--- config.mk ---
export PLATFORM = asap7
export DESIGN_NAME = apb_master_bridge
export DESIGN_NICKNAME = d
export VERILOG_FILES = /design/src/rtl/apb_master_bridge.sv
export SDC_FILE = /design/constraint.sdc
export NUM_CORES = 1
export LEC_CHECK = 0
export ABC_CLOCK_PERIOD_IN_PS = 280
export BUFFER_PORTS_ARGS = -buffer_cell BUFx2_ASAP7_75t_R
export CORE_MARGIN = 0.5
export CORE_UTILIZATION = 50
export CORNER = TC
export CTS_CLUSTER_DIAMETER = 50
export CTS_CLUSTER_SIZE = 12
export DETAILED_ROUTE_END_ITERATION = 10
export PLACE_DENSITY_LB_ADDON = 0.25
export SYNTH_ARGS = -nofsm -noshare
export SYNTH_HDL_FRONTEND = slang
export SYNTH_SLANG_ARGS = --single-unit
--- constraint.sdc ---
# times in ps, capacitances in fF
create_clock -name pclk -period 280 [get_ports pclk]
set_input_delay 42 -clock pclk [delete_from_list [all_inputs] [get_ports pclk]]
set_output_delay 42 -clock pclk [all_outputs]
set_load 1 [all_outputs]
--- src/rtl/apb_master_bridge.sv ---
// -----------------------------------------------------------------------------
// apb_master_bridge
//
// Single-transfer APB initiator. A command accepted on the valid/ready
// interface becomes one APB SETUP cycle followed by one or more ACCESS cycles.
// Exactly one response strobe is returned per accepted command. A wait-state
// timeout aborts the transfer if the slave holds pready low for too long.
//
// Parameters:
//   ADDR_WIDTH     - width of cmd_addr / paddr
//   DATA_WIDTH     - width of write and read data
//   TIMEOUT_CYCLES - ACCESS cycles with pready low before abort (0 = never)
//
// Ports:
//   pclk, presetn            - APB clock, asynchronous active-low reset
//   cmd_valid/cmd_ready      - command handshake
//   cmd_write/addr/wdata     - command direction, address, write data
//   rsp_valid                - one-cycle response strobe
//   rsp_rdata/err/timeout    - response payload, held until next response
//   psel/penable/pwrite      - APB control
//   paddr/pwdata             - APB address and write data
//   prdata/pready/pslverr    - APB slave response
// -----------------------------------------------------------------------------
module apb_master_bridge #(
    parameter int ADDR_WIDTH     = 8,
    parameter int DATA_WIDTH     = 32,
    parameter int TIMEOUT_CYCLES = 16
) (
    input  logic                  pclk,
    input  logic                  presetn,
    input  logic                  cmd_valid,
    output logic                  cmd_ready,
    input  logic                  cmd_write,
    input  logic [ADDR_WIDTH-1:0] cmd_addr,
    input  logic [DATA_WIDTH-1:0] cmd_wdata,
    output logic                  rsp_valid,
    output logic [DATA_WIDTH-1:0] rsp_rdata,
    output logic                  rsp_err,
    output logic                  rsp_timeout,
    output logic                  psel,
    output logic                  penable,
    output logic                  pwrite,
    output logic [ADDR_WIDTH-1:0] paddr,
    output logic [DATA_WIDTH-1:0] pwdata,
    input  logic [DATA_WIDTH-1:0] prdata,
    input  logic                  pready,
    input  logic                  pslverr
);

    typedef enum logic [1:0] {
        IDLE   = 2'd0,
        SETUP  = 2'd1,
        ACCESS = 2'd2
    } state_t;

    localparam bit TIMEOUT_EN = (TIMEOUT_CYCLES > 0);
    localparam int CNT_W      = TIMEOUT_EN ? $clog2(TIMEOUT_CYCLES + 1) : 1;

    // The counter holds the number of ACCESS cycles already completed, so the
    // abort fires while it still reads TIMEOUT_CYCLES-1 and it never wraps.
    localparam logic [CNT_W-1:0] LAST_CNT =
        TIMEOUT_EN ? CNT_W'(TIMEOUT_CYCLES - 1) : '0;

    state_t           state;
    logic [CNT_W-1:0] wait_cnt;

    // Single registered FSM: every output is a flop, so the APB and response
    // signals change only on pclk edges (or immediately on reset).
    always_ff @(posedge pclk or negedge presetn) begin
        if (!presetn) begin
            state       <= IDLE;
            wait_cnt    <= '0;
            cmd_ready   <= 1'b1;
            psel        <= 1'b0;
            penable     <= 1'b0;
            pwrite      <= 1'b0;
            paddr       <= '0;
            pwdata      <= '0;
            rsp_valid   <= 1'b0;
            rsp_rdata   <= '0;
            rsp_err     <= 1'b0;
            rsp_timeout <= 1'b0;
        end else begin
            // The response strobe lasts one cycle; the payload is held.
            rsp_valid <= 1'b0;

            case (state)
                IDLE: begin
                    if (cmd_valid && cmd_ready) begin
                        state     <= SETUP;
                        cmd_ready <= 1'b0;
                        psel      <= 1'b1;
                        penable   <= 1'b0;
                        pwrite    <= cmd_write;
                        paddr     <= cmd_addr;
                        pwdata    <= cmd_wdata;
                        wait_cnt  <= '0;
                    end
                end

                SETUP: begin
                    state   <= ACCESS;
                    penable <= 1'b1;
                end

                ACCESS: begin
                    // psel and penable are both high here, so pready alone
                    // qualifies the completing edge and the pslverr sample.
                    if (pready) begin
                        state       <= IDLE;
                        cmd_ready   <= 1'b1;
                        psel        <= 1'b0;
                        penable     <= 1'b0;
                        rsp_valid   <= 1'b1;
                        rsp_rdata   <= pwrite ? '0 : prdata;
                        rsp_err     <= pslverr;
                        rsp_timeout <= 1'b0;
                    end else if (TIMEOUT_EN && (wait_cnt == LAST_CNT)) begin
                        state       <= IDLE;
                        cmd_ready   <= 1'b1;
                        psel        <= 1'b0;
                        penable     <= 1'b0;
                        rsp_valid   <= 1'b1;
                        rsp_rdata   <= '0;
                        rsp_err     <= 1'b1;
                        rsp_timeout <= 1'b1;
                    end else if (TIMEOUT_EN) begin
                        wait_cnt <= wait_cnt + CNT_W'(1);
                    end
                end

                default: begin
                    state     <= IDLE;
                    cmd_ready <= 1'b1;
                    psel      <= 1'b0;
                    penable   <= 1'b0;
                end
            endcase
        end
    end

endmodule

==> results of run 1 <==
==> worst register-to-register path: stages (launching register included) <==
cell and delay [ps]:
DFFASRHQNx1 72, INVx1 22, AND3x1 49, BUFx24 41, NOR2x1 70, AO21x1 27
==> layout make-up <==
class	instances	area [sq um]	area share (%)
clock inverters	2	0.146	0.181
flip-flops and latches	85	32.2	39.9
inverters	90	3.94	4.88
multi-input cells	178	16.9	21.0
repair buffers	264	20.1	25.0
clock buffers	14	1.41	1.75
tie cells	85	3.72	4.61
well taps	76	2.22	2.75
==> cell families (layout without fill, tap and decap cells) <==
group | after synthesis | in the layout | share of synthesized area (%)
other | 1 | 85 | 0.0788
and+or+nand+nor | 89 | 89 | 15.0
DFF | 85 | 85 | 58.0
buffers and inverters | 116 | 370 | 11.4
AOI/OAI and AO/OA | 89 | 89 | 15.5
==> cell usage after synthesis <==
library cell	n
AND2x2	3
AND3x1	6
AND4x1	33
AND5x1	1
AO21x1	52
AO21x2	25
AO221x1	3
AO32x1	2
AOI21x1	3
AOI22x1	1
BUFx12f	1
BUFx2	19
BUFx3	2
BUFx6f	4
DFFASRHQNx1	85
INVx1	90
NAND2x1	2
NOR2x1	40
OA211x2	1
OA21x2	2
OR2x4	1
OR3x1	2
OR4x1	1
TIEHIx1	1
==> metrics by stage <==
step                      power [mW]  worst slack (ps)  instance area, sq um  std cells  hold WS (ps)
after floorplan                 1.01              14.7                  59.2        464          15.3
after global placement          1.23              19.8                  72.1        682          55.4
after detailed placement        1.24              12.3                  72.1        682          56.1
after CTS                       1.45              5.62                  77.2        747         0.236
after global routing            1.52            -0.346                  80.7        794       0.00813
final                           1.47             -1.55                  80.7        794          5.28
==> layer usage <==
layer | track usage [%] | routed length, um | vias up
M2 | 23.5 | 406 | 2468
M5 | 4.14 | 58 | 0
M3 | 21.6 | 620 | 381
M7 | 0 | 0 | -
M4 | 4.55 | 144 | 87
M6 | 0 | 0 | 0
M1 | - | - | 1787
==> flip-flops by register name (all words and copies together) (netlist names) <==
register     flops
penable          1
rsp_rdata       32
pwrite           1
rsp_timeout      1
psel             1
state            1
wait_cnt         5
rsp_err          1
pwdata          32
rsp_valid        1
cmd_ready        1
paddr            8
==> report_power, final <==
part	switching [mW]	internal, mW	total [mW]
logic	0.269	0.340	0.609
clock network	0.119	0.0868	0.206
registers	0.0919	0.560	0.652
total	0.480	0.987	1.47
==> worst max-delay path by stage <==
stage                        endpoint         from  slack (ps)
after floorplan           rsp_timeout  wait_cnt[0]          15
after global placement    rsp_timeout  wait_cnt[2]          20
after detailed placement  rsp_timeout  wait_cnt[2]          12
after CTS                 rsp_timeout  wait_cnt[2]           6
after global routing      rsp_timeout  wait_cnt[2]        -0.3
final                       pwdata[8]    cmd_ready          -2
==> what timing repair did <==
| item | 4_1_cts | 5_1_grt |
|---|---|---|
| setup buffers | 0 | 2 |
| endpoints found under the setup margin | 0 | 3 |
| endpoints found under the hold margin | 66 | 45 |
| gates resized for setup | 0 | 1 |
| hold buffers | 49 | 45 |
==> flow_metrics.py, run 1 <==
metrics = {
    "layout": {
        "area_growth_pct": 45.4,
        "final_util_pct": 75.1,
        "diodes": 0,
        "drive_above_1_share_pct": 43.5,
        "final_nets": 791,
        "final_cell_mix": "BUFx2 (261), INVx1 (90), DFFASRHQNx1 (85), TIEHIx1 (85), AO21x1 (52)",
        "final_common_cell": "BUFx2",
        "nFillCells": 499,
    },
    "synthesis": {
        "yosys.area.top_type_share_pct": 58.0,
        "synth_area_sq_um": 55.5,
        "ys_types": 24,
        "yosysSeqAreaShare_pct": 58.0,
        "synth.avg_cell_area_sq_um": 0.146,
        "syn_inst": 380,
        "synth_top_cell_by_area": "DFFASRHQNx1",
        "ys_ff_latch": 85,
        "yosys-top-cells-area": "DFFASRHQNx1 (58%), AO21x1 (8.2%), INVx1 (7.1%), NOR2x1 (6.3%), AND4x1 (6.1%)",
        "synth_warnings": 1,
    },
    "routing": {
        "wl_per_cell_um": 1.55,
        "drt_iter0_markers": 103,
        "routed_wl_um": 1230,
        "vias": 4723,
        "route.detailed.drc": 0,
        "vias_per_cell": 5.95,
        "drt.antenna.violating_nets": 0,
        "drt_pass1_iterations": 4,
    },
    "setup_path": {
        "cp.depth": 5,
        "startpoint_type": "flop",
        "path_buf_inv": 2,
        "worstReg2RegStart": "cmd_ready",
        "rr_worst_depth": 5,
        "crit_path_max_fanout": 73,
        "end_kind": "flop",
        "critPathRequiredTime_ps": 343,
        "cpPeakStageDelay_ps": 72,
        "worstReg2RegEnd": "pwdata[8]",
        "cp_cell_sequence": "INVx1, AND3x1, BUFx24, NOR2x1, AO21x1",
        "crit_slowest_cell": "DFFASRHQNx1",
        "crit_type": "flop to flop",
        "r2r_slack_ps": -2,
        "crit_arrival_ps": 345,
        "cp_top_family": "simple AND/OR/NAND/NOR gates",
    },
    "cts": {
        "cts_root_buffer": "BUFx2",
        "clkTransAtPathRegs_ps": 40,
        "cts_buffers": 9,
        "h-tree-depth": 3,
        "cts_buffer_depth": 2,
        "clk_latency_ps": 66,
        "clkSinkCount": 85,
        "cts_tree": "done",
    },
    "global_route": {
        "grt-ovfl-total": 0,
        "grt_max_degree": 74,
        "grt_pass1_vias": 4431,
        "grt_usage_pct": 10.9,
        "grt_pass1_wl_um": 1900,
    },
    "outcome": {
        "status": "finished with violations",
        "violations": "setup timing",
    },
    "sta": {
        "min_period_ps": 282,
        "setup_viol": 3,
        "hold_viol_final": 0,
        "setup_slack_ps": -1.55,
        "finalCritPeriodShare_pct": 101,
        "slew_headroom_pct": 55.9,
        "max_freq_mhz": 3550,
        "tns_ps": -2.70,
        "drv_slew": 0,
        "skew_ps": 5.81,
        "worstMarginPinSlew_ps": 141,
    },
    "die": {
        "coreArea_sq_um": 107,
        "die_h_um": 11.5,
        "die_x_um": 11.5,
        "start_util_pct": 51.7,
        "std_cell_rows": 38,
        "num_io_pins": 157,
        "die_area_sq_um": 133,
    },
    "job": {
        "drv_cap": 0,
    },
    "hold_path": {
        "holdPathEnd": "pwdata[25]",
        "hold_class": "input pin to flop",
        "min-delay-start": "cmd_wdata[25]",
        "worstHoldPathCells": 3,
    },
    "pwr": {
        "ir_drop_v": 0.00910,
        "power.density_nw_per_um2": 18200,
        "p_leak_nw": 56.5,
    },
    "placed_design": {
        "io_buffer_count": 156,
        "place.gp.congestion": 0.546,
        "post-dp-hpwl_um": 795,
    },
}
(Power assumes the default switching activity.)
==> run 2: changes to the inputs <==
CORE_UTILIZATION = 51   (was 50)
==> run 2 against run 1 <==
Compared with the run above: the run still ends with setup timing unresolved; core utilization increased by 1.5 points; non-clock buffer count up 12; critical path depth did not move; final cell count is 1.5% higher; clock power about the same; clock skew is 0.47 ps higher; sequential power barely moved; critical path type unchanged.
==> flow_metrics.py, run 2 (synthesis gave the netlist of run 1 again) <==
metrics = {
    "outcome": {
        "status": "finished with violations",
        "violations": "setup timing",
    },
    "global_route": {
        "grt_usage_pct": 10.9,
        "grt-ovfl-total": 0,
        "use_m4_pct": 4.27,
        "grt_max_degree": 64,
        "grt_use_m3_pct": 21.4,
        "grt_pass1_vias": 4351,
        "grt_pass1_wl_um": 1890,
        "top_usage_layer": "M2",
        "use_m2_pct": 23.7,
    },
    "placed_design": {
        "io_buffer_count": 156,
        "dpl-instance-area_sq_um": 72.0,
        "post-dp-hpwl_um": 797,
        "place.gp.congestion": 0.547,
    },
    "cts": {
        "cts_buffer_depth": 2,
        "cts_buffers": 9,
        "cts_root_buffer": "BUFx2",
        "clk_latency_ps": 66,
        "h-tree-depth": 3,
        "cts_setup_buffers": 0,
        "clkTransAtPathRegs_ps": 42,
        "clkSinkCount": 85,
        "cts_tree": "done",
    },
    "setup_path": {
        "cp_cell_sequence": "AND2x2, AND3x1, BUFx24, NAND2x1, OA21x2",
        "worstReg2RegStart": "state[0]",
        "end_kind": "flop",
        "rr_worst_depth": 5,
        "critPathRequiredTime_ps": 330,
        "crit_type": "flop to flop",
        "cp.depth": 5,
        "cpPeakStageDelay_ps": 81,
        "path_buf_inv": 1,
        "crit_slowest_cell": "DFFASRHQNx1",
        "worstReg2RegEnd": "pwdata[29]",
        "r2r_slack_ps": -7,
        "crit_arrival_ps": 338,
        "cp_top_family": "simple AND/OR/NAND/NOR gates",
        "startpoint_type": "flop",
        "crit_path_max_fanout": 63,
    },
    "layout": {
        "largestRegisters": "pwdata: 32 flops, rsp_rdata: 32 flops, paddr: 8 flops",
        "final_util_pct": 76.6,
        "final_nets": 803,
        "diodes": 0,
        "final_common_cell": "BUFx2",
        "final_cell_mix": "BUFx2 (273), INVx1 (90), DFFASRHQNx1 (85), TIEHIx1 (85), AO21x1 (52)",
        "area_growth_pct": 46.8,
        "drive_above_1_share_pct": 44.4,
        "stdcell_area_sq_um": 81.5,
    },
    "die": {
        "std_cell_rows": 38,
        "start_util_pct": 52.2,
        "die_x_um": 11.4,
        "num_io_pins": 157,
        "die_area_sq_um": 131,
        "coreArea_sq_um": 106,
        "die_h_um": 11.4,
    },
    "pwr": {
        "power.density_nw_per_um2": 18100,
        "p_leak_nw": 56.9,
        "ir_drop_v": 0.00904,
        "power_mw": 1.47,
    },
    "hold_path": {
        "hold_class": "input pin to flop",
        "holdPathEnd": "pwdata[8]",
        "min-delay-start": "cmd_wdata[8]",
        "worstHoldPathCells": 3,
    },
    "sta": {
        "finalCritPeriodShare_pct": 103,
        "skew_ps": 6.28,
        "drv_slew": 0,
        "worstMarginPinSlew_ps": 105,
        "max_freq_mhz": 3480,
        "slew_headroom_pct": 67.2,
        "min_period_ps": 287,
        "setup_viol": 1,
        "setup_slack_ps": -7.49,
        "tns_ps": -7.49,
        "hold_viol_final": 0,
    },
    "routing": {
        "vias": 4757,
        "vias_per_cell": 5.90,
        "route.detailed.drc": 0,
        "drt_pass1_iterations": 6,
        "wl_per_cell_um": 1.52,
        "drt.antenna.violating_nets": 0,
        "routed_wl_um": 1220,
        "drt_iter0_markers": 115,
    },
    "job": {
        "drv_cap": 0,
    },
}
## run 2: changes by cell type in the layout (fill, tap and decap cells not counted), sizes merged
cell	change
BUF	+10
INV	+2
## run 2: layer usage
metal | wire [um] | up-vias
M1 | - | 1811
M2 | 406 | 2442
M3 | 613 | 407
M4 | 144 | 97
M5 | 60 | 0
M6 | 0 | 0
M7 | 0 | -
## run 2: worst max path at each step
| stage | from | slack [ps] | end |
|---|---|---|---|
| floorplan | wait_cnt[0] | 15 | rsp_timeout |
| global placement | wait_cnt[2] | 19 | rsp_timeout |
| detailed placement | wait_cnt[2] | 16 | rsp_timeout |
| CTS | pwrite | 6 | pwrite |
| global route | wait_cnt[2] | -0.6 | rsp_timeout |
| finish | state[0] | -7 | pwdata[29] |
## run 2: what timing repair did
action                                  CTS  global route
endpoints found under the setup margin    0             1
hold buffers                             56            52
endpoints found under the hold margin    65            52
gates resized for setup                   0             2
## run 2: cell type report
type | count | area [sq um]
fill | 503 | 24.9
sequential | 85 | 32.2
tie | 85 | 3.72
tap | 76 | 2.22
inverter | 90 | 3.94
clock buffer | 12 | 1.24
clock inverter | 4 | 0.335
multi-input combinational | 178 | 16.9
timing repair buffer | 276 | 20.9
## run 2: worst reg2reg max path: stages (launching register included)
cell         delay (ps)
DFFASRHQNx1          81
AND2x2               33
AND3x1               35
BUFx24               42
NAND2x1              57
OA21x2               25
## run 2: power breakdown
group	total, mW	leakage [nW]	internal (mW)	switching (mW)
Clock	0.206	1.85	0.0811	0.125
Combinational	0.612	41.0	0.343	0.269
Sequential	0.655	14.0	0.560	0.0947
## run 2: metrics by stage
step                cells  hold WS (ps)  worst slack [ps]
floorplan             464          15.3              14.7
global placement      682          48.1              19.2
detailed placement    682          48.8              15.7
CTS                   754         0.116              5.93
global route          806       0.00201            -0.571
finish                806          5.92             -7.49
==> run 3: changes to the inputs <==
--- a/config.mk
+++ b/config.mk
@@ -9,2 +9,3 @@
 export BUFFER_PORTS_ARGS = -buffer_cell BUFx2_ASAP7_75t_R
+export CORE_ASPECT_RATIO = 0.6
 export CORE_MARGIN = 0.5
--- a/constraint.sdc
+++ b/constraint.sdc
@@ -4,2 +4,2 @@
 set_output_delay 42 -clock pclk [all_outputs]
-set_load 1 [all_outputs]
+set_load 5 [all_outputs]
==> run 3 against run 2 <==
Compared with the run above: the run still ends with setup timing unresolved; global-route usage up 0.075 points; register-to-register slack worse by 23 ps; setup slack worse by 23 ps; core utilization down 4.2 points; cell area down 6.9%; flip-flop and latch count unchanged; wire length down 7.1%; die area up 0.52%; critical path type unchanged; critical endpoint unchanged.
==> flow_metrics.py, run 3 (synthesis gave the netlist of run 1 again) <==
metrics = {
    "outcome": {
        "status": "finished with violations",
        "violations": "setup timing",
    },
    "setup_path": {
        "crit_path_max_fanout": 83,
        "cp_top_family": "simple AND/OR/NAND/NOR gates",
        "cpPeakStageDelay_ps": 78,
        "end_kind": "flop",
        "cp_cell_sequence": "AND2x2, AND3x1, BUFx24, NAND2x1, OA21x2",
        "critPathRequiredTime_ps": 326,
        "crit_slowest_cell": "DFFASRHQNx1",
        "path_buf_inv": 1,
        "crit_arrival_ps": 357,
        "startpoint_type": "flop",
        "crit_type": "flop to flop",
    },
    "routing": {
        "dr_wl_m3_um": 539,
        "wl_m4_um": 144,
        "wl_m2_um": 390,
        "wl_per_cell_um": 1.58,
        "vias_per_cell": 6.21,
        "drt.antenna.violating_nets": 0,
        "routed_wl_um": 1140,
        "vias": 4461,
        "drt_iter0_markers": 112,
        "route.detailed.drc": 0,
        "drt_pass1_iterations": 4,
        "routed.top_layer": "M5",
    },
    "sta": {
        "drv_slew": 0,
        "finalCritPeriodShare_pct": 111,
        "rsz0062_at_grt": "no",
        "max_freq_mhz": 3220,
        "slew_headroom_pct": 43.1,
        "setup_slack_ps": -30.5,
        "hold_viol_final": 0,
        "holdWs_ps": 4.47,
        "skew_ps": 5.65,
        "worstMarginPinSlew_ps": 182,
        "setup_viol": 30,
        "min_period_ps": 310,
    },
    "job": {
        "drv_cap": 0,
    },
    "placed_design": {
        "dp_slack_ps": 10.7,
        "place.gp.congestion": 0.563,
        "io_buffer_count": 156,
        "post-dp-hpwl_um": 792,
    },
    "cts": {
        "cts_tree": "done",
        "h-tree-depth": 3,
        "cts_buffer_depth": 2,
        "clk_latency_ps": 66,
        "clkTransAtPathRegs_ps": 30,
        "cts_setup_buffers": 0,
        "cts_root_buffer": "BUFx4",
        "clkSinkCount": 85,
        "cts_buffers": 9,
    },
    "global_route": {
        "grt_pass1_vias": 4177,
        "grt_usage_pct": 10.9,
        "grt_pass1_wl_um": 1810,
        "grt-ovfl-total": 0,
        "grt_max_degree": 84,
    },
    "die": {
        "die_x_um": 14.5,
        "die_area_sq_um": 131,
        "die_h_um": 9.08,
        "start_util_pct": 53.0,
        "std_cell_rows": 29,
        "coreArea_sq_um": 105,
        "num_io_pins": 157,
    },
    "layout": {
        "final_nets": 733,
        "nFillCells": 526,
        "drive_above_1_share_pct": 38.5,
        "area_growth_pct": 36.7,
        "final_common_cell": "BUFx2",
        "largestRegisters": "pwdata: 32 flops, rsp_rdata: 32 flops, paddr: 8 flops",
        "regArea_sq_um": 32.2,
        "multi_input_area_sq_um": 16.9,
        "final_cell_mix": "BUFx2 (197), INVx1 (90), DFFASRHQNx1 (85), TIEHIx1 (85), AO21x1 (52)",
        "diodes": 0,
    },
    "pwr": {
        "power.density_nw_per_um2": 22600,
        "power_mw": 1.71,
        "ir_drop_v": 0.00494,
        "p_leak_nw": 51.7,
    },
    "hold_path": {
        "hold_class": "input pin to flop",
    },
}
==> run 3: report_power, final <==
part	leakage (nW)	switching, mW	internal (mW)
combinational	35.7	0.507	0.337
clock	2.05	0.131	0.0844
sequential	14.0	0.0930	0.562
==> run 3: routing by layer <==
metal	GRT usage, %	vias to the layer above
M1	-	1671
M2	24.4	2302
M3	21.1	383
M4	4.70	105
M5	3.73	0
M6	0	0
M7	0	-
==> run 3: final timing paths <==
check | startpoint | endpoint | slack [ps] | cells after the start
min in group asynchronous | presetn | pwdata[26] | 5 | 2
setup / recovery | state[0] | pwdata[29] | -30 | 5
hold reg to reg | wait_cnt[4] | wait_cnt[4] | 57 | 1
setup reg to reg | state[0] | pwdata[29] | -30 | 5
max in group asynchronous | presetn | rsp_rdata[25] | 176 | 3
hold / removal | prdata[19] | rsp_rdata[19] | 4 | 3
==> run 3: tightest hold or removal path: stages <==
cell and delay (ps):
BUFx2 15, AND4x1 15, AO21x1 17
==> run 3: per-stage QoR <==
step / cell area [sq um] / utilization (%) / std cells / setup TNS [ps]
3_5_place_dp: 71.2 / 67.9 / 661 / 0
4_1_cts: 75.9 / 72.4 / 718 / 0
5_1_grt: 75.9 / 72.4 / 718 / 0
2_1_floorplan: 59.2 / - / 464 / 0
6_report: 75.9 / 72.4 / 718 / -473
3_3_place_gp: 71.2 / 67.9 / 661 / 0
==> run 3: layout make-up <==
type                            instances  area share [%]
Tie cell                               85            4.90
Clock inverter                          6           0.730
Clock buffer                           10            1.48
Tap cell                               58            2.23
Timing Repair Buffer                  206            20.7
Sequential cell                        85            42.5
Multi-Input combinational cell        178            22.3
Inverter                               90            5.19
==> run 3: what timing repair did <==
action                     in CTS  in global routing
hold buffers                   41                  0
hold endpoints to repair       65                  0
setup endpoints to repair       0                  0
gates resized for setup         0                  0
